## src/rtl/board_write_ctrl.sv

```systemverilog
// Write-side controller for the Go board state RAM: clear sweep, checked placement, checked removal.
// Optional stone counters are enabled with `define BOARD_STONE_COUNT_EN.
module board_write_ctrl #(
  parameter int ADDR_W = 6,
  parameter int DEPTH  = 64
) (
  input  logic              clk,
  input  logic              rst,
  input  logic              clear_req,
  input  logic              place_valid,
  output logic              place_ready,
  input  logic [ADDR_W-1:0] place_addr,
  input  logic [1:0]        place_color,
  input  logic              remove_valid,
  output logic              remove_ready,
  input  logic [ADDR_W-1:0] remove_addr,
  output logic              done,
  output logic              err,
  output logic              busy,
  output logic              wr_en,
  output logic [ADDR_W-1:0] wr_addr,
  output logic [1:0]        wr_data,
  output logic [ADDR_W-1:0] rd_addr,
  input  logic [1:0]        rd_data
`ifdef BOARD_STONE_COUNT_EN
  ,
  output logic [ADDR_W:0]   black_count,
  output logic [ADDR_W:0]   white_count
`endif
);

  typedef enum logic [2:0] {
    CLEAR = 3'd0,
    IDLE  = 3'd1,
    CHECK = 3'd2,
    WRITE = 3'd3,
    RESP  = 3'd4
  } state_t;

  // idx is one bit wider so the sweep can mark "last cell issued" with idx == DEPTH
  localparam logic [ADDR_W:0] SWEEP_END = (ADDR_W+1)'(DEPTH);
  localparam logic [ADDR_W:0] IDX_ONE   = (ADDR_W+1)'(1);
  localparam logic [ADDR_W:0] IDX_ZERO  = (ADDR_W+1)'(0);

  state_t              state_r, state_s;
  logic [ADDR_W:0]     idx_r, idx_s;
  logic [ADDR_W-1:0]   req_addr_r, req_addr_s;
  logic                req_rm_r, req_rm_s;
  logic [1:0]          req_color_r, req_color_s;
  logic                legal_s;
  logic                wr_en_s, done_s, err_s, busy_s;
  logic [ADDR_W-1:0]   wr_addr_s, rd_addr_s;
  logic [1:0]          wr_data_s;

  // next-state, next registered outputs and the combinational ready handshake
  always_comb begin
    state_s      = state_r;
    idx_s        = idx_r;
    req_addr_s   = req_addr_r;
    req_rm_s     = req_rm_r;
    req_color_s  = req_color_r;
    legal_s      = 1'b0;
    wr_en_s      = 1'b0;
    wr_addr_s    = wr_addr;
    wr_data_s    = 2'b00;
    rd_addr_s    = rd_addr;
    done_s       = 1'b0;
    err_s        = 1'b0;
    busy_s       = 1'b1;
    place_ready  = 1'b0;
    remove_ready = 1'b0;
    case (state_r)
      CLEAR: begin
        if (idx_r == SWEEP_END) begin
          state_s = IDLE;
        end else begin
          wr_en_s   = 1'b1;
          wr_addr_s = idx_r[ADDR_W-1:0];
          idx_s     = idx_r + IDX_ONE;
        end
      end
      IDLE: begin
        remove_ready = ~clear_req;
        place_ready  = ~clear_req & ~remove_valid;
        if (remove_valid && remove_ready) begin
          req_addr_s  = remove_addr;
          req_rm_s    = 1'b1;
          req_color_s = 2'b00;
          rd_addr_s   = remove_addr;
          state_s     = CHECK;
        end else if (place_valid && place_ready) begin
          req_addr_s  = place_addr;
          req_rm_s    = 1'b0;
          req_color_s = place_color;
          rd_addr_s   = place_addr;
          state_s     = CHECK;
        end else begin
          state_s = IDLE;
        end
      end
      CHECK: begin
        if (req_rm_r) begin
          legal_s = (rd_data != 2'b00);
        end else begin
          legal_s = (rd_data == 2'b00) && ((req_color_r == 2'b01) || (req_color_r == 2'b10));
        end
        // removes latch color 00, so wr_data is the latched color in both cases
        if (legal_s) begin
          state_s   = WRITE;
          wr_en_s   = 1'b1;
          wr_addr_s = req_addr_r;
          wr_data_s = req_color_r;
        end else begin
          state_s = RESP;
          done_s  = 1'b1;
          err_s   = 1'b1;
        end
      end
      WRITE: begin
        state_s = RESP;
        done_s  = 1'b1;
      end
      RESP: begin
        state_s = IDLE;
      end
      default: begin
        state_s = CLEAR;
        idx_s   = IDX_ZERO;
      end
    endcase
    if (clear_req) begin
      state_s = CLEAR;
      idx_s   = IDX_ZERO;
      wr_en_s = 1'b0;
      done_s  = 1'b0;
      err_s   = 1'b0;
      busy_s  = 1'b1;
    end else begin
      busy_s = (state_s != IDLE);
    end
  end

  // state, request latch and registered outputs
  always_ff @(posedge clk) begin
    if (rst) begin
      state_r     <= CLEAR;
      idx_r       <= IDX_ZERO;
      req_addr_r  <= {ADDR_W{1'b0}};
      req_rm_r    <= 1'b0;
      req_color_r <= 2'b00;
      wr_en       <= 1'b0;
      wr_addr     <= {ADDR_W{1'b0}};
      wr_data     <= 2'b00;
      rd_addr     <= {ADDR_W{1'b0}};
      done        <= 1'b0;
      err         <= 1'b0;
      busy        <= 1'b1;
    end else begin
      state_r     <= state_s;
      idx_r       <= idx_s;
      req_addr_r  <= req_addr_s;
      req_rm_r    <= req_rm_s;
      req_color_r <= req_color_s;
      wr_en       <= wr_en_s;
      wr_addr     <= wr_addr_s;
      wr_data     <= wr_data_s;
      rd_addr     <= rd_addr_s;
      done        <= done_s;
      err         <= err_s;
      busy        <= busy_s;
    end
  end

`ifdef BOARD_STONE_COUNT_EN
  logic [1:0] old_r;

  // stone counters, updated on the WRITE cycle and saturating at 0 and DEPTH
  always_ff @(posedge clk) begin
    if (rst) begin
      old_r       <= 2'b00;
      black_count <= IDX_ZERO;
      white_count <= IDX_ZERO;
    end else if (clear_req) begin
      old_r       <= 2'b00;
      black_count <= IDX_ZERO;
      white_count <= IDX_ZERO;
    end else begin
      if (state_r == CHECK) begin
        old_r <= rd_data;
      end
      if (state_r == WRITE) begin
        if (!req_rm_r) begin
          if ((req_color_r == 2'b01) && (black_count < SWEEP_END)) begin
            black_count <= black_count + IDX_ONE;
          end else if ((req_color_r == 2'b10) && (white_count < SWEEP_END)) begin
            white_count <= white_count + IDX_ONE;
          end
        end else begin
          if ((old_r == 2'b01) && (black_count != IDX_ZERO)) begin
            black_count <= black_count - IDX_ONE;
          end else if ((old_r == 2'b10) && (white_count != IDX_ZERO)) begin
            white_count <= white_count - IDX_ONE;
          end
        end
      end
    end
  end
`endif

endmodule
```

## config.mk

```make
export PLATFORM = ihp-sg13g2
export DESIGN_NAME = board_write_ctrl
export DESIGN_NICKNAME = d
export VERILOG_FILES = /design/src/rtl/board_write_ctrl.sv
export SDC_FILE = /design/constraint.sdc
export NUM_CORES = 1
export LEC_CHECK = 0
export BUFFER_PORTS_ARGS = -buffer_cell sg13g2_buf_2
export CAP_MARGIN = 20
export CELL_PAD_IN_SITES_DETAIL_PLACEMENT = 1
export CELL_PAD_IN_SITES_GLOBAL_PLACEMENT = 1
export CORE_MARGIN = 25
export CORE_UTILIZATION = 46
export DETAILED_ROUTE_END_ITERATION = 7
export MAX_ROUTING_LAYER = Metal4
export PLACE_DENSITY = 0.93
export RECOVER_POWER = 50
export SYNTH_ARGS = -nofsm -noshare
export SYNTH_HDL_FRONTEND = slang
export SYNTH_SLANG_ARGS = --single-unit
```

## constraint.sdc

```tcl
create_clock -name clk -period 1.55 [get_ports clk]
set_input_delay 0.3875 -clock clk [delete_from_list [all_inputs] [get_ports clk]]
set_output_delay 0.3875 -clock clk [all_outputs]
set_load 0.01 [all_outputs]
```

Yosys cells after proc, flatten, opt, wreduce, memory -nomap -nowiden:

Index checks and enable logic that the tools add are counted.

* output and inout bits: 20
* bits in latches: 0
* memories kept: 0
* flip-flop bits (word level): 31
* word-level logic and storage cells: 69
* ROM bits: 0
* input bits: 21
* RAM bits: 0

* magnitude comparators: 0
* div/mod/pow operators: 0
* bitwise gates (word level): 6
* $mul: 0
* eq/ne operators: 10
* add/sub/neg operators: 1
* shifts and indexed selects: 0
* mux-type cells: 25
* reduce and logical (&&, ||, !) cells: 16

Operator list (number)
* $mux 6: 4
* $pmux 3 s5: 1
* $pmux 7 s2: 1
* $pmux 6 s2: 1
* $mux 1: 9
* $mux 2: 4
* $add 7x1->7 const B: 1
* $eq 7x7->1 const B: 1
* $mux 7: 1
* $eq 3x2->1 const B: 2
* $mux 3: 2
* $reduce_bool 2->1: 3
* $reduce_or 3->1: 2
* $not 1->1: 5
* $ne 2x2->1 const B: 2
* $pmux 1 s2: 2
* $reduce_and 2->1: 2
* $reduce_or 4->1: 1
* $eq 3x1->1 const B: 1
* $eq 3x3->1 const B: 1
* $logic_and 1x1->1: 3
* $logic_not 3->1: 1
* $ne 3x1->1 const B: 1
* $reduce_and 3->1: 1
* 6 further kinds: 6

Logic depth before layout (Yosys ltp):

Gate-level depths: netlist of run 1.

* word-level depth: 8
* gate-level depth with buffers: 6
* mapped depth without buffers: 4

Worst setup path before layout of run 1:

Ideal clock, no wire load.

* kind: reg-to-output
* start point: reg state_r[2]
* end point: out place_ready
* arrival time: 0.812 ns
* buffers on the path: 2
* path slack: 0.350 ns
* stages on the path, launching flop included: 5
* path through: dfrbpq_1 -> buf_2 -> buf_1 -> nor3_1 -> nor2b_1

* cells in the longest elaborated chain, start to end: 2

Ends and longest elaborated chain
* start: declaration: RTL line 45 `state_t state_r, state_s;`
* start signal: assignment: RTL line 159 `state_r <= state_s;`
* $eq 3x1->1: RTL line 72 `case (state_r)`
* $mux 1: RTL line 72
* end: declaration: RTL line 11 `output logic place_ready,`

Every way passes these cells.

Worst setup path in the final report of run 1:

* start point: reg state_r[0]
* end point: out place_ready

The elaborated chain is that of the path after synthesis.

==> impl_metrics.ini, run 1 <==
[run_status]
outcome = finished, final reports clean

[setup_path]
cp_cell_sequence = nand2b_1 -> nor3_1 -> nor2b_1 -> buf_2
worstPathMaxFanout = 5
path_delay_family = simple AND/OR/NAND/NOR gates
critPathMaxStageDelay_ns = 0.23
start_kind = flop
crit_type = reg -> out
cp_num_buf_inv = 1
worstSetupEndpointType = output pin
arrival_ns = 1.00
crit_slowest_cell = dfrbpq_1
cp.required_ns = 1.16

[drt]
drc_errors = 0
via_per_inst = 5.45
route.vias.total = 1514
routedWlPerCell_um = 25.0
drt_first_pass_iters = 4
wl_um = 6960
ant_nets = 0
drt_iter0_markers = 76

[grt]
grt-ovfl-total = 0
grt_pass1_vias = 1612
grt_max_degree = 9
antenna_found_initial = 0
grt_use_total = 0.0787
grt_first_pass_wirelength_um = 11000

[die]
initial_utilization = 0.483
dieWidth_um = 132
pin_count = 41
fp.coreArea_mm2 = 0.00648
row_count = 21
die_h_um = 132
fp.dieArea_mm2 = 0.0175
taps = 0

[pwr]
irDropWorstVdd_mv = 7.99
finalPower_mw = 1.55
p_leak_nw = 151
powerDensity_mw_per_mm2 = 410

[clock_network]
cts_resized = 0
clkSlewWorstSetupHoldPaths_ns = 0.04
cts_tree = done
cts.path.max_buffers = 2
cts.sinks = 31
cts_root_buf = buf_4
postCtsSetupBuffers = 0
htreeDepth = 3
numCtsBuffers = 9
hold_buffers = 0
clk_latency_ns = 0.21

[synth]
yosysWarnings = 1
synthCells = 197
postSynthAreaPerCell_um2 = 15.9
syn-cell-area_mm2 = 0.00313
yosysSeqAreaShare = 0.486
ys_ff_latch = 31
ys_types = 29

[layout]
drive_above_1_share = 0.122
finalCoreUtilization = 0.584
fin_cells = 278
fin_nets = 300
antenna-diode-count = 0
area_growth_pct = 20.9

[sta]
timing.final.max_slew_violations = 0
worst_slew_pin_slew_ns = 0.369
finalSetupViolations = 0
slew_headroom = 0.853
period_share = 0.895
finalHoldViolations = 0
fin_skew_ns = 0.00286
rsz0062_at_grt = no
timing.setup.tns_ns = 0
fmax_mhz = 721
period_needed_ns = 1.39
drv_fanout = 0

[job]
maxCapViolCount = 0

[place]
port_buffers = 40
gp_congestion = 0.615
dp.cells = 268
dp_hpwl_um = 5600

[worst_hold_path]
min_path_type = reg -> reg
==> Yosys cell counts <==
cell	number	area, um^2
nor2_2	1	10.9
or3_1	2	25.4
nor2_1	23	167
nor4_2	2	43.5
a21oi_1	14	127
nor2b_1	11	99.8
and2_1	6	54.4
a221oi_1	2	29.0
nor3_1	14	127
tiehi	1	7.26
nand2_1	18	131
buf_8	1	23.6
buf_2	2	18.1
nand2b_1	7	63.5
a21o_1	1	12.7
o21ai_1	11	99.8
dfrbpq_1	31	1520
xnor2_1	2	29.0
buf_1	10	72.6
or4_1	1	14.5
nand3_1	4	36.3
or2_1	6	54.4
a22oi_1	2	21.7
nand4_1	1	10.9
inv_1	5	27.2
mux2_1	12	218
nor4_1	5	54.4
buf_4	1	14.5
or4_2	1	16.3
==> area by class of cell <==
| cell class | count | area (um^2) |
|---|---|---|
| fill | 483 | 2700 |
| sequential | 31 | 1520 |
| multi-input combinational | 146 | 1440 |
| timing repair buffer | 55 | 439 |
| tie | 31 | 225 |
| clock buffer | 9 | 131 |
| inverter | 5 | 27.2 |
| clock inverter | 1 | 5.44 |
==> power by group <==
part	internal (mW)	switching [mW]
clock network	0.214	0.182
registers	1.08	0.00203
logic	0.0319	0.0378
total	1.33	0.222
==> metrics by stage <==
stage	hold WS (ns)	instance area (um^2)	setup slack [ns]
2_1_floorplan	0.272	3350	0.350
3_3_place_gp	0.293	3690	0.205
3_5_place_dp	0.291	3690	0.181
4_1_cts	0.305	3830	0.137
5_1_grt	0.321	3780	0.0294
6_report	0.298	3780	0.162
==> worst reg2reg max path: cells and delay by family (launching register included) <==
| family | cells | stage delay (ns) |
|---|---|---|
| AO/OA/AOI/OAI | 1 | 0.15 |
| flip-flops | 1 | 0.24 |
| AND/OR/NAND/NOR | 2 | 0.47 |
| buffers and inverters | 1 | 0.18 |
| multiplexers | 1 | 0.16 |
==> cells by family (layout without fill, tap and decap cells) <==
kind of cell / count (synthesis) / in the layout / synth area share
AOI/OAI and AO/OA: 30 / 30 / 0.0928
xor gates and xnor gates: 2 / 2 / 0.00928
buffers and inverters: 19 / 70 / 0.0499
DFF: 31 / 31 / 0.486
muxes: 12 / 12 / 0.0696
other: 1 / 31 / 0.00232
and+or+nand+nor: 102 / 102 / 0.291
==> sequential cells by signal (all words and copies together), names as in the netlist <==
register,cells
req_addr_r,6
wr_addr,6
idx_r,7
wr_data,2
state_r,3
wr_en,1
req_color_r,2
req_rm_r,1
done,1
err,1
busy,1
==> per-layer routing <==
metal   GRT usage  vias up  wire [um]
Metal1          -      829          -
Metal2      0.157      665       4120
Metal3     0.0773       20       2700
Metal4    0.00236        0        139
Metal5          -        -          0
==> final timing paths <==
kind                                     start     endpoint  slack [ns]  cells past startpoint
worst max-delay path                state_r[0]  place_ready        0.16                      4
worst max register to register        idx_r[1]   wr_addr[4]        0.23                      5
worst min register to register  req_color_r[1]   wr_data[1]        0.30                      2
worst min-delay path            req_color_r[1]   wr_data[1]        0.30                      2
==> cell usage in the layout (no fill, tap or decap), drive strengths merged, types with 4 or more instances in the layout <==
cell type,Yosys,layout
tiehi,1,31
inv,5,6
nand2,18,18
mux2,12,12
nor2b,11,11
nand2b,7,7
dfrbpq,31,31
nand3,4,4
nor3,14,14
and2,6,6
buf,14,64
o21ai,11,11
or2,6,6
a21oi,14,14
nor4,7,7
nor2,24,24
Note: power is estimated with default switching activity, not from simulation.
==> inputs of run 2 (changes only) <==
--- a/config.mk
+++ b/config.mk
@@ -10,10 +10,10 @@
 export CELL_PAD_IN_SITES_DETAIL_PLACEMENT = 1
 export CELL_PAD_IN_SITES_GLOBAL_PLACEMENT = 1
 export CORE_MARGIN = 25
-export CORE_UTILIZATION = 46
+export CORE_UTILIZATION = 43
 export DETAILED_ROUTE_END_ITERATION = 7
 export MAX_ROUTING_LAYER = Metal4
-export PLACE_DENSITY = 0.93
+export PLACE_DENSITY = 0.81
 export RECOVER_POWER = 50
 export SYNTH_ARGS = -nofsm -noshare
 export SYNTH_HDL_FRONTEND = slang
==> constraint.sdc (replaced) <==
create_clock -name clk -period 1.5 [get_ports clk]
set_input_delay 0.375 -clock clk [delete_from_list [all_inputs] [get_ports clk]]
set_output_delay 0.375 -clock clk [all_outputs]
set_load 0.01 [all_outputs]
==> run 2 against run 1 <==
  * Final cell count stayed put
  * Routed wire length is 1.9% lower
  * Largest cell class unchanged
  * Design area is 0.34% higher
  * Clock power is 4% higher
  * Combinational power is 2% higher
  * Sequential power is 4% higher
  * First-iteration DRC count is 72% higher
  * Critical path depth stayed put
  * Non-clock buffer count stayed put
  * Critical path type unchanged
  * Sequential share of layout area is 0.13 points lower
  * Total power is 3.4% higher
==> impl_metrics.ini, run 2 (same netlist as run 1, synthesis figures left out) <==
[run_status]
outcome = finished, final reports clean

[clock_network]
cts_resized = 0
cts_tree = done
cts.sinks = 31
hold_buffers = 0
postCtsSetupBuffers = 0
clkSlewWorstSetupHoldPaths_ns = 0.04
clk_latency_ns = 0.22
htreeDepth = 3
cts_root_buf = buf_4
numCtsBuffers = 9
cts.path.max_buffers = 2

[drt]
metal2_length_um = 3810
via_per_inst = 5.45
drt_first_pass_iters = 5
drt_iter0_markers = 131
wl_metal4_um = 91
wl_um = 6820
routedWlPerCell_um = 24.5
drc_errors = 0
ant_nets = 0
route.vias.total = 1515
dr_wl_metal3_um = 2920

[setup_path]
cp.required_ns = 1.12
rrSetupSlack_ns = 0.29
cp_num_buf_inv = 1
critPathMaxStageDelay_ns = 0.21
arrival_ns = 1.02
path_delay_family = simple AND/OR/NAND/NOR gates
reg2reg_from = idx_r[1]
worst-path-stages = 4
cp_cell_sequence = nand2b_1 -> nor3_1 -> nor2b_1 -> buf_2
start_kind = flop
r2r_end = wr_addr[0]
reg2regPathDepth = 5
worstPathMaxFanout = 5
crit_type = reg -> out
crit_slowest_cell = dfrbpq_1
worstSetupEndpointType = output pin

[layout]
fin_cells = 278
antenna-diode-count = 0
mostFrequentLayoutCells = buf_1, dfrbpq_1, tiehi
area_growth_pct = 21.3
finalCoreUtilization = 0.540
layout_commonest_cell = buf_1
reg_top3 = idx_r: 7 flops, req_addr_r: 6 flops, wr_addr: 6 flops
fin_nets = 300
largest_reg_flops = 7
largest-register = idx_r
fin_area_mm2 = 0.00379
fillers = 498
drive_above_1_share = 0.129

[place]
dp.cells = 268
port_buffers = 40
gp_congestion = 0.640
dp_hpwl_um = 5460
postPlaceCellArea_mm2 = 0.00369

[sta]
period_share = 0.930
finalHoldViolations = 0
fin_skew_ns = 0.00419
rsz0062_at_grt = no
timing.final.max_slew_violations = 0
slew_headroom = 0.851
fmax_mhz = 717
period_needed_ns = 1.40
finalSetupViolations = 0
worst_slew_pin_slew_ns = 0.375
timing.setup.tns_ns = 0
drv_fanout = 0

[die]
dieWidth_um = 135
taps = 0
pin_count = 41
fp.dieArea_mm2 = 0.0183
die_h_um = 135
initial_utilization = 0.445
fp.coreArea_mm2 = 0.00703
row_count = 22

[grt]
grt_use_total = 0.0759
grt_use_metal4 = 0
grt_first_pass_wirelength_um = 10700
grt_max_degree = 9
grt-ovfl-total = 0
grt_busiest_layer = Metal2
metal2_usage = 0.143
grt_use_metal3 = 0.0823
antenna_found_initial = 0
grt_pass1_vias = 1628

[worst_hold_path]
min_path_type = reg -> reg
min_to = wr_data[1]
whs_path_depth = 2
hp-start = req_color_r[1]

[job]
maxCapViolCount = 0

[pwr]
p_leak_nw = 189
irDropWorstVdd_mv = 2.27
finalPower_mw = 1.60
powerDensity_mw_per_mm2 = 423
==> run 2: cell types whose count changed in the layout (fill, tap and decap cells not counted) <==
cell | previous run | this run
buf_1 | 33 | 32
buf_2 | 22 | 23
nor4_1 | 6 | 5
nor4_2 | 1 | 2
==> run 2: worst register-to-register path: cells and delay by family (launching register included) <==
family | cells | stage delay, ns
AND/OR/NAND/NOR | 2 | 0.38
multiplexers | 1 | 0.17
AO/OA/AOI/OAI | 1 | 0.12
flip-flops | 1 | 0.24
buffers and inverters | 1 | 0.18
==> run 2: area by class of cell <==
class                   count  area, um^2  share of cell area
clock buffers               9         131              0.0344
flip-flops and latches     31        1520               0.400
repair buffers             55         441               0.116
clock inverters             1        5.44             0.00143
inverters                   5        27.2             0.00717
tie cells                  31         225              0.0593
multi-input cells         146        1450               0.381
==> run 2: worst max-delay path by stage <==
stage / start / end
after global placement: rd_data[0] / wr_addr[1]
after CTS: state_r[0] / place_ready
after floorplan: state_r[2] / place_ready
after global routing: state_r[0] / place_ready
final: state_r[1] / place_ready
after detailed placement: rd_data[0] / wr_addr[0]
==> run 2: metal layers <==
layer	share of wire	vias to the layer above
Metal3	0.43	18
Metal5	0	-
Metal4	0.013	0
Metal1	-	827
Metal2	0.56	670
==> run 2: where the power goes <==
part | internal [mW] | switching [mW]
clock | 0.221 | 0.191
combinational | 0.0333 | 0.0377
sequential | 1.12 | 0.00209
total | 1.37 | 0.231
==> run 2: stage by stage <==
stage | hold WS [ns] | worst slack [ns]
2_1_floorplan | 0.272 | 0.313
4_1_cts | 0.312 | 0.115
5_1_grt | 0.314 | 0.00763
6_report | 0.307 | 0.105
3_5_place_dp | 0.300 | 0.146
3_3_place_gp | 0.297 | 0.158
==> inputs of run 3 (changes only) <==
--- a/config.mk
+++ b/config.mk
@@ -6,14 +6,14 @@
 export NUM_CORES = 1
 export LEC_CHECK = 0
 export BUFFER_PORTS_ARGS = -buffer_cell sg13g2_buf_2
-export CAP_MARGIN = 20
 export CELL_PAD_IN_SITES_DETAIL_PLACEMENT = 1
 export CELL_PAD_IN_SITES_GLOBAL_PLACEMENT = 1
 export CORE_MARGIN = 25
-export CORE_UTILIZATION = 43
+export CORE_UTILIZATION = 44
+export CTS_BUF_LIST = sg13g2_buf_8
 export DETAILED_ROUTE_END_ITERATION = 7
 export MAX_ROUTING_LAYER = Metal4
-export PLACE_DENSITY = 0.81
+export PLACE_DENSITY = 0.83
 export RECOVER_POWER = 50
 export SYNTH_ARGS = -nofsm -noshare
 export SYNTH_HDL_FRONTEND = slang
==> run 3 against run 2 <==
  * Critical path depth did not move
  * Maximum frequency rose by 9.6%
  * Clock power rose by 64%
  * First-iteration DRC count fell by 25%
  * Sequential share of layout area fell by 0.79 points
  * Sequential cell count did not move
  * Die area fell by 1.4%
  * Combinational power fell by 1%
  * Critical endpoint unchanged
==> impl_metrics.ini, run 3 (same netlist as run 1, synthesis figures left out) <==
[sta]
worst_slew_pin_slew_ns = 0.337
whs_ns = 0.298
slew_headroom = 0.866
timing.final.max_slew_violations = 0
rsz0062_at_grt = no
drv_fanout = 0
finalSetupViolations = 0
timing.setup.tns_ns = 0
fin_skew_ns = 0.00173
finalHoldViolations = 0
period_share = 0.849
fmax_mhz = 785
period_needed_ns = 1.27

[setup_path]
reg2regPathDepth = 5
rrSetupSlack_ns = 0.27
setup.worst_path.end = place_ready
cp.required_ns = 1.12
r2r_end = req_addr_r[0]
start_kind = flop
arrival_ns = 0.90
crit_type = reg -> out
crit_start = state_r[0]
worstPathMaxFanout = 5
worstSetupEndpointType = output pin
reg2reg_from = state_r[0]

[grt]
antenna_found_initial = 0
grt_use_total = 0.0761
grt_pass1_vias = 1678
grt_first_pass_wirelength_um = 10700
grt_max_degree = 9
grt-ovfl-total = 0

[die]
fp.dieArea_mm2 = 0.0180
pin_count = 41
dieWidth_um = 134
row_count = 21
fp.coreArea_mm2 = 0.00663
die_h_um = 134
taps = 0
initial_utilization = 0.472

[job]
maxCapViolCount = 0

[clock_network]
postCtsSetupBuffers = 0
cts_resized = 0
htreeDepth = 3
numCtsBuffers = 9
cts.sinks = 31
clkSlewWorstSetupHoldPaths_ns = 0.03
cts.path.max_buffers = 2
cts_root_buf = buf_8
hold_buffers = 0
clk_latency_ns = 0.17
cts_tree = done

[layout]
fin_area_mm2 = 0.00387
drive_above_1_share = 0.122
largest-register = idx_r
antenna-diode-count = 0
layout_commonest_cell = buf_1
largest_reg_flops = 7
reg_top3 = idx_r: 7 flops, req_addr_r: 6 flops, wr_addr: 6 flops
area_growth_pct = 23.7
finalCoreUtilization = 0.584
fin_nets = 301
mostFrequentLayoutCells = buf_1, dfrbpq_1, tiehi
fin_cells = 279

[place]
gp_congestion = 0.628
dp.cells = 269
postPlaceCellArea_mm2 = 0.00370
dp_hpwl_um = 5430
port_buffers = 40

[drt]
ant_nets = 0
drt_iter0_markers = 98
dr_wl_metal3_um = 2920
routedWlPerCell_um = 24.3
metal2_length_um = 3780
drt_first_pass_iters = 4
drc_errors = 0
via_per_inst = 5.41
wl_metal4_um = 81
route.vias.total = 1510
wl_um = 6780

[pwr]
powerDensity_mw_per_mm2 = 483
irDropWorstVdd_mv = 6.30
p_leak_nw = 157

[worst_hold_path]
whs_path_depth = 2
min_path_type = reg -> reg

[run_status]
outcome = finished, final reports clean
==> run 3: changes by cell type in the layout (fill, tap and decap cells not counted), sizes merged <==
| cell | previous run | this run |
|---|---|---|
| buf | 64 | 65 |
==> run 3: worst min-delay path by stage <==
stage	end	start	slack [ns]
2_1_floorplan	wr_data[1]	req_color_r[1]	0.27
3_3_place_gp	wr_data[1]	req_color_r[1]	0.29
3_5_place_dp	wr_data[1]	req_color_r[1]	0.29
4_1_cts	wr_data[1]	req_color_r[1]	0.30
5_1_grt	wr_data[1]	req_color_r[1]	0.31
6_report	wr_data[1]	req_color_r[1]	0.30
==> run 3: power by group <==
group          switching [mW]  internal [mW]
Clock                   0.233          0.441
Combinational          0.0369         0.0333
Sequential            0.00216           1.12
==> run 3: final cells by class <==
type	instances	area, um^2
fillers	490	2760
clock inverters	1	5.44
repair buffers	56	446
flip-flops and latches	31	1520
tie cells	31	225
inverters	5	27.2
multi-input cells	146	1440
clock buffers	9	212
==> run 3: critical path: stages, from the launching register on <==
cell and delay [ns]:
dfrbpq_1 0.22, nand2b_1 0.13, nor3_1 0.15, nor2b_1 0.13, buf_2 0.09
==> run 3: metal layers <==
metal   vias to the layer above  share of wire  track usage
Metal1                      828              -            -
Metal2                      658           0.56        0.140
Metal3                       24           0.43       0.0856
Metal4                        0          0.012            0
Metal5                        -              0            -
==> run 3: stage by stage <==
stage	power (mW)	worst slack, ns
6_report	1.87	0.227
5_1_grt	1.93	0.123
4_1_cts	1.88	0.205
3_5_place_dp	1.20	0.130
3_3_place_gp	1.20	0.159
2_1_floorplan	1.18	0.313
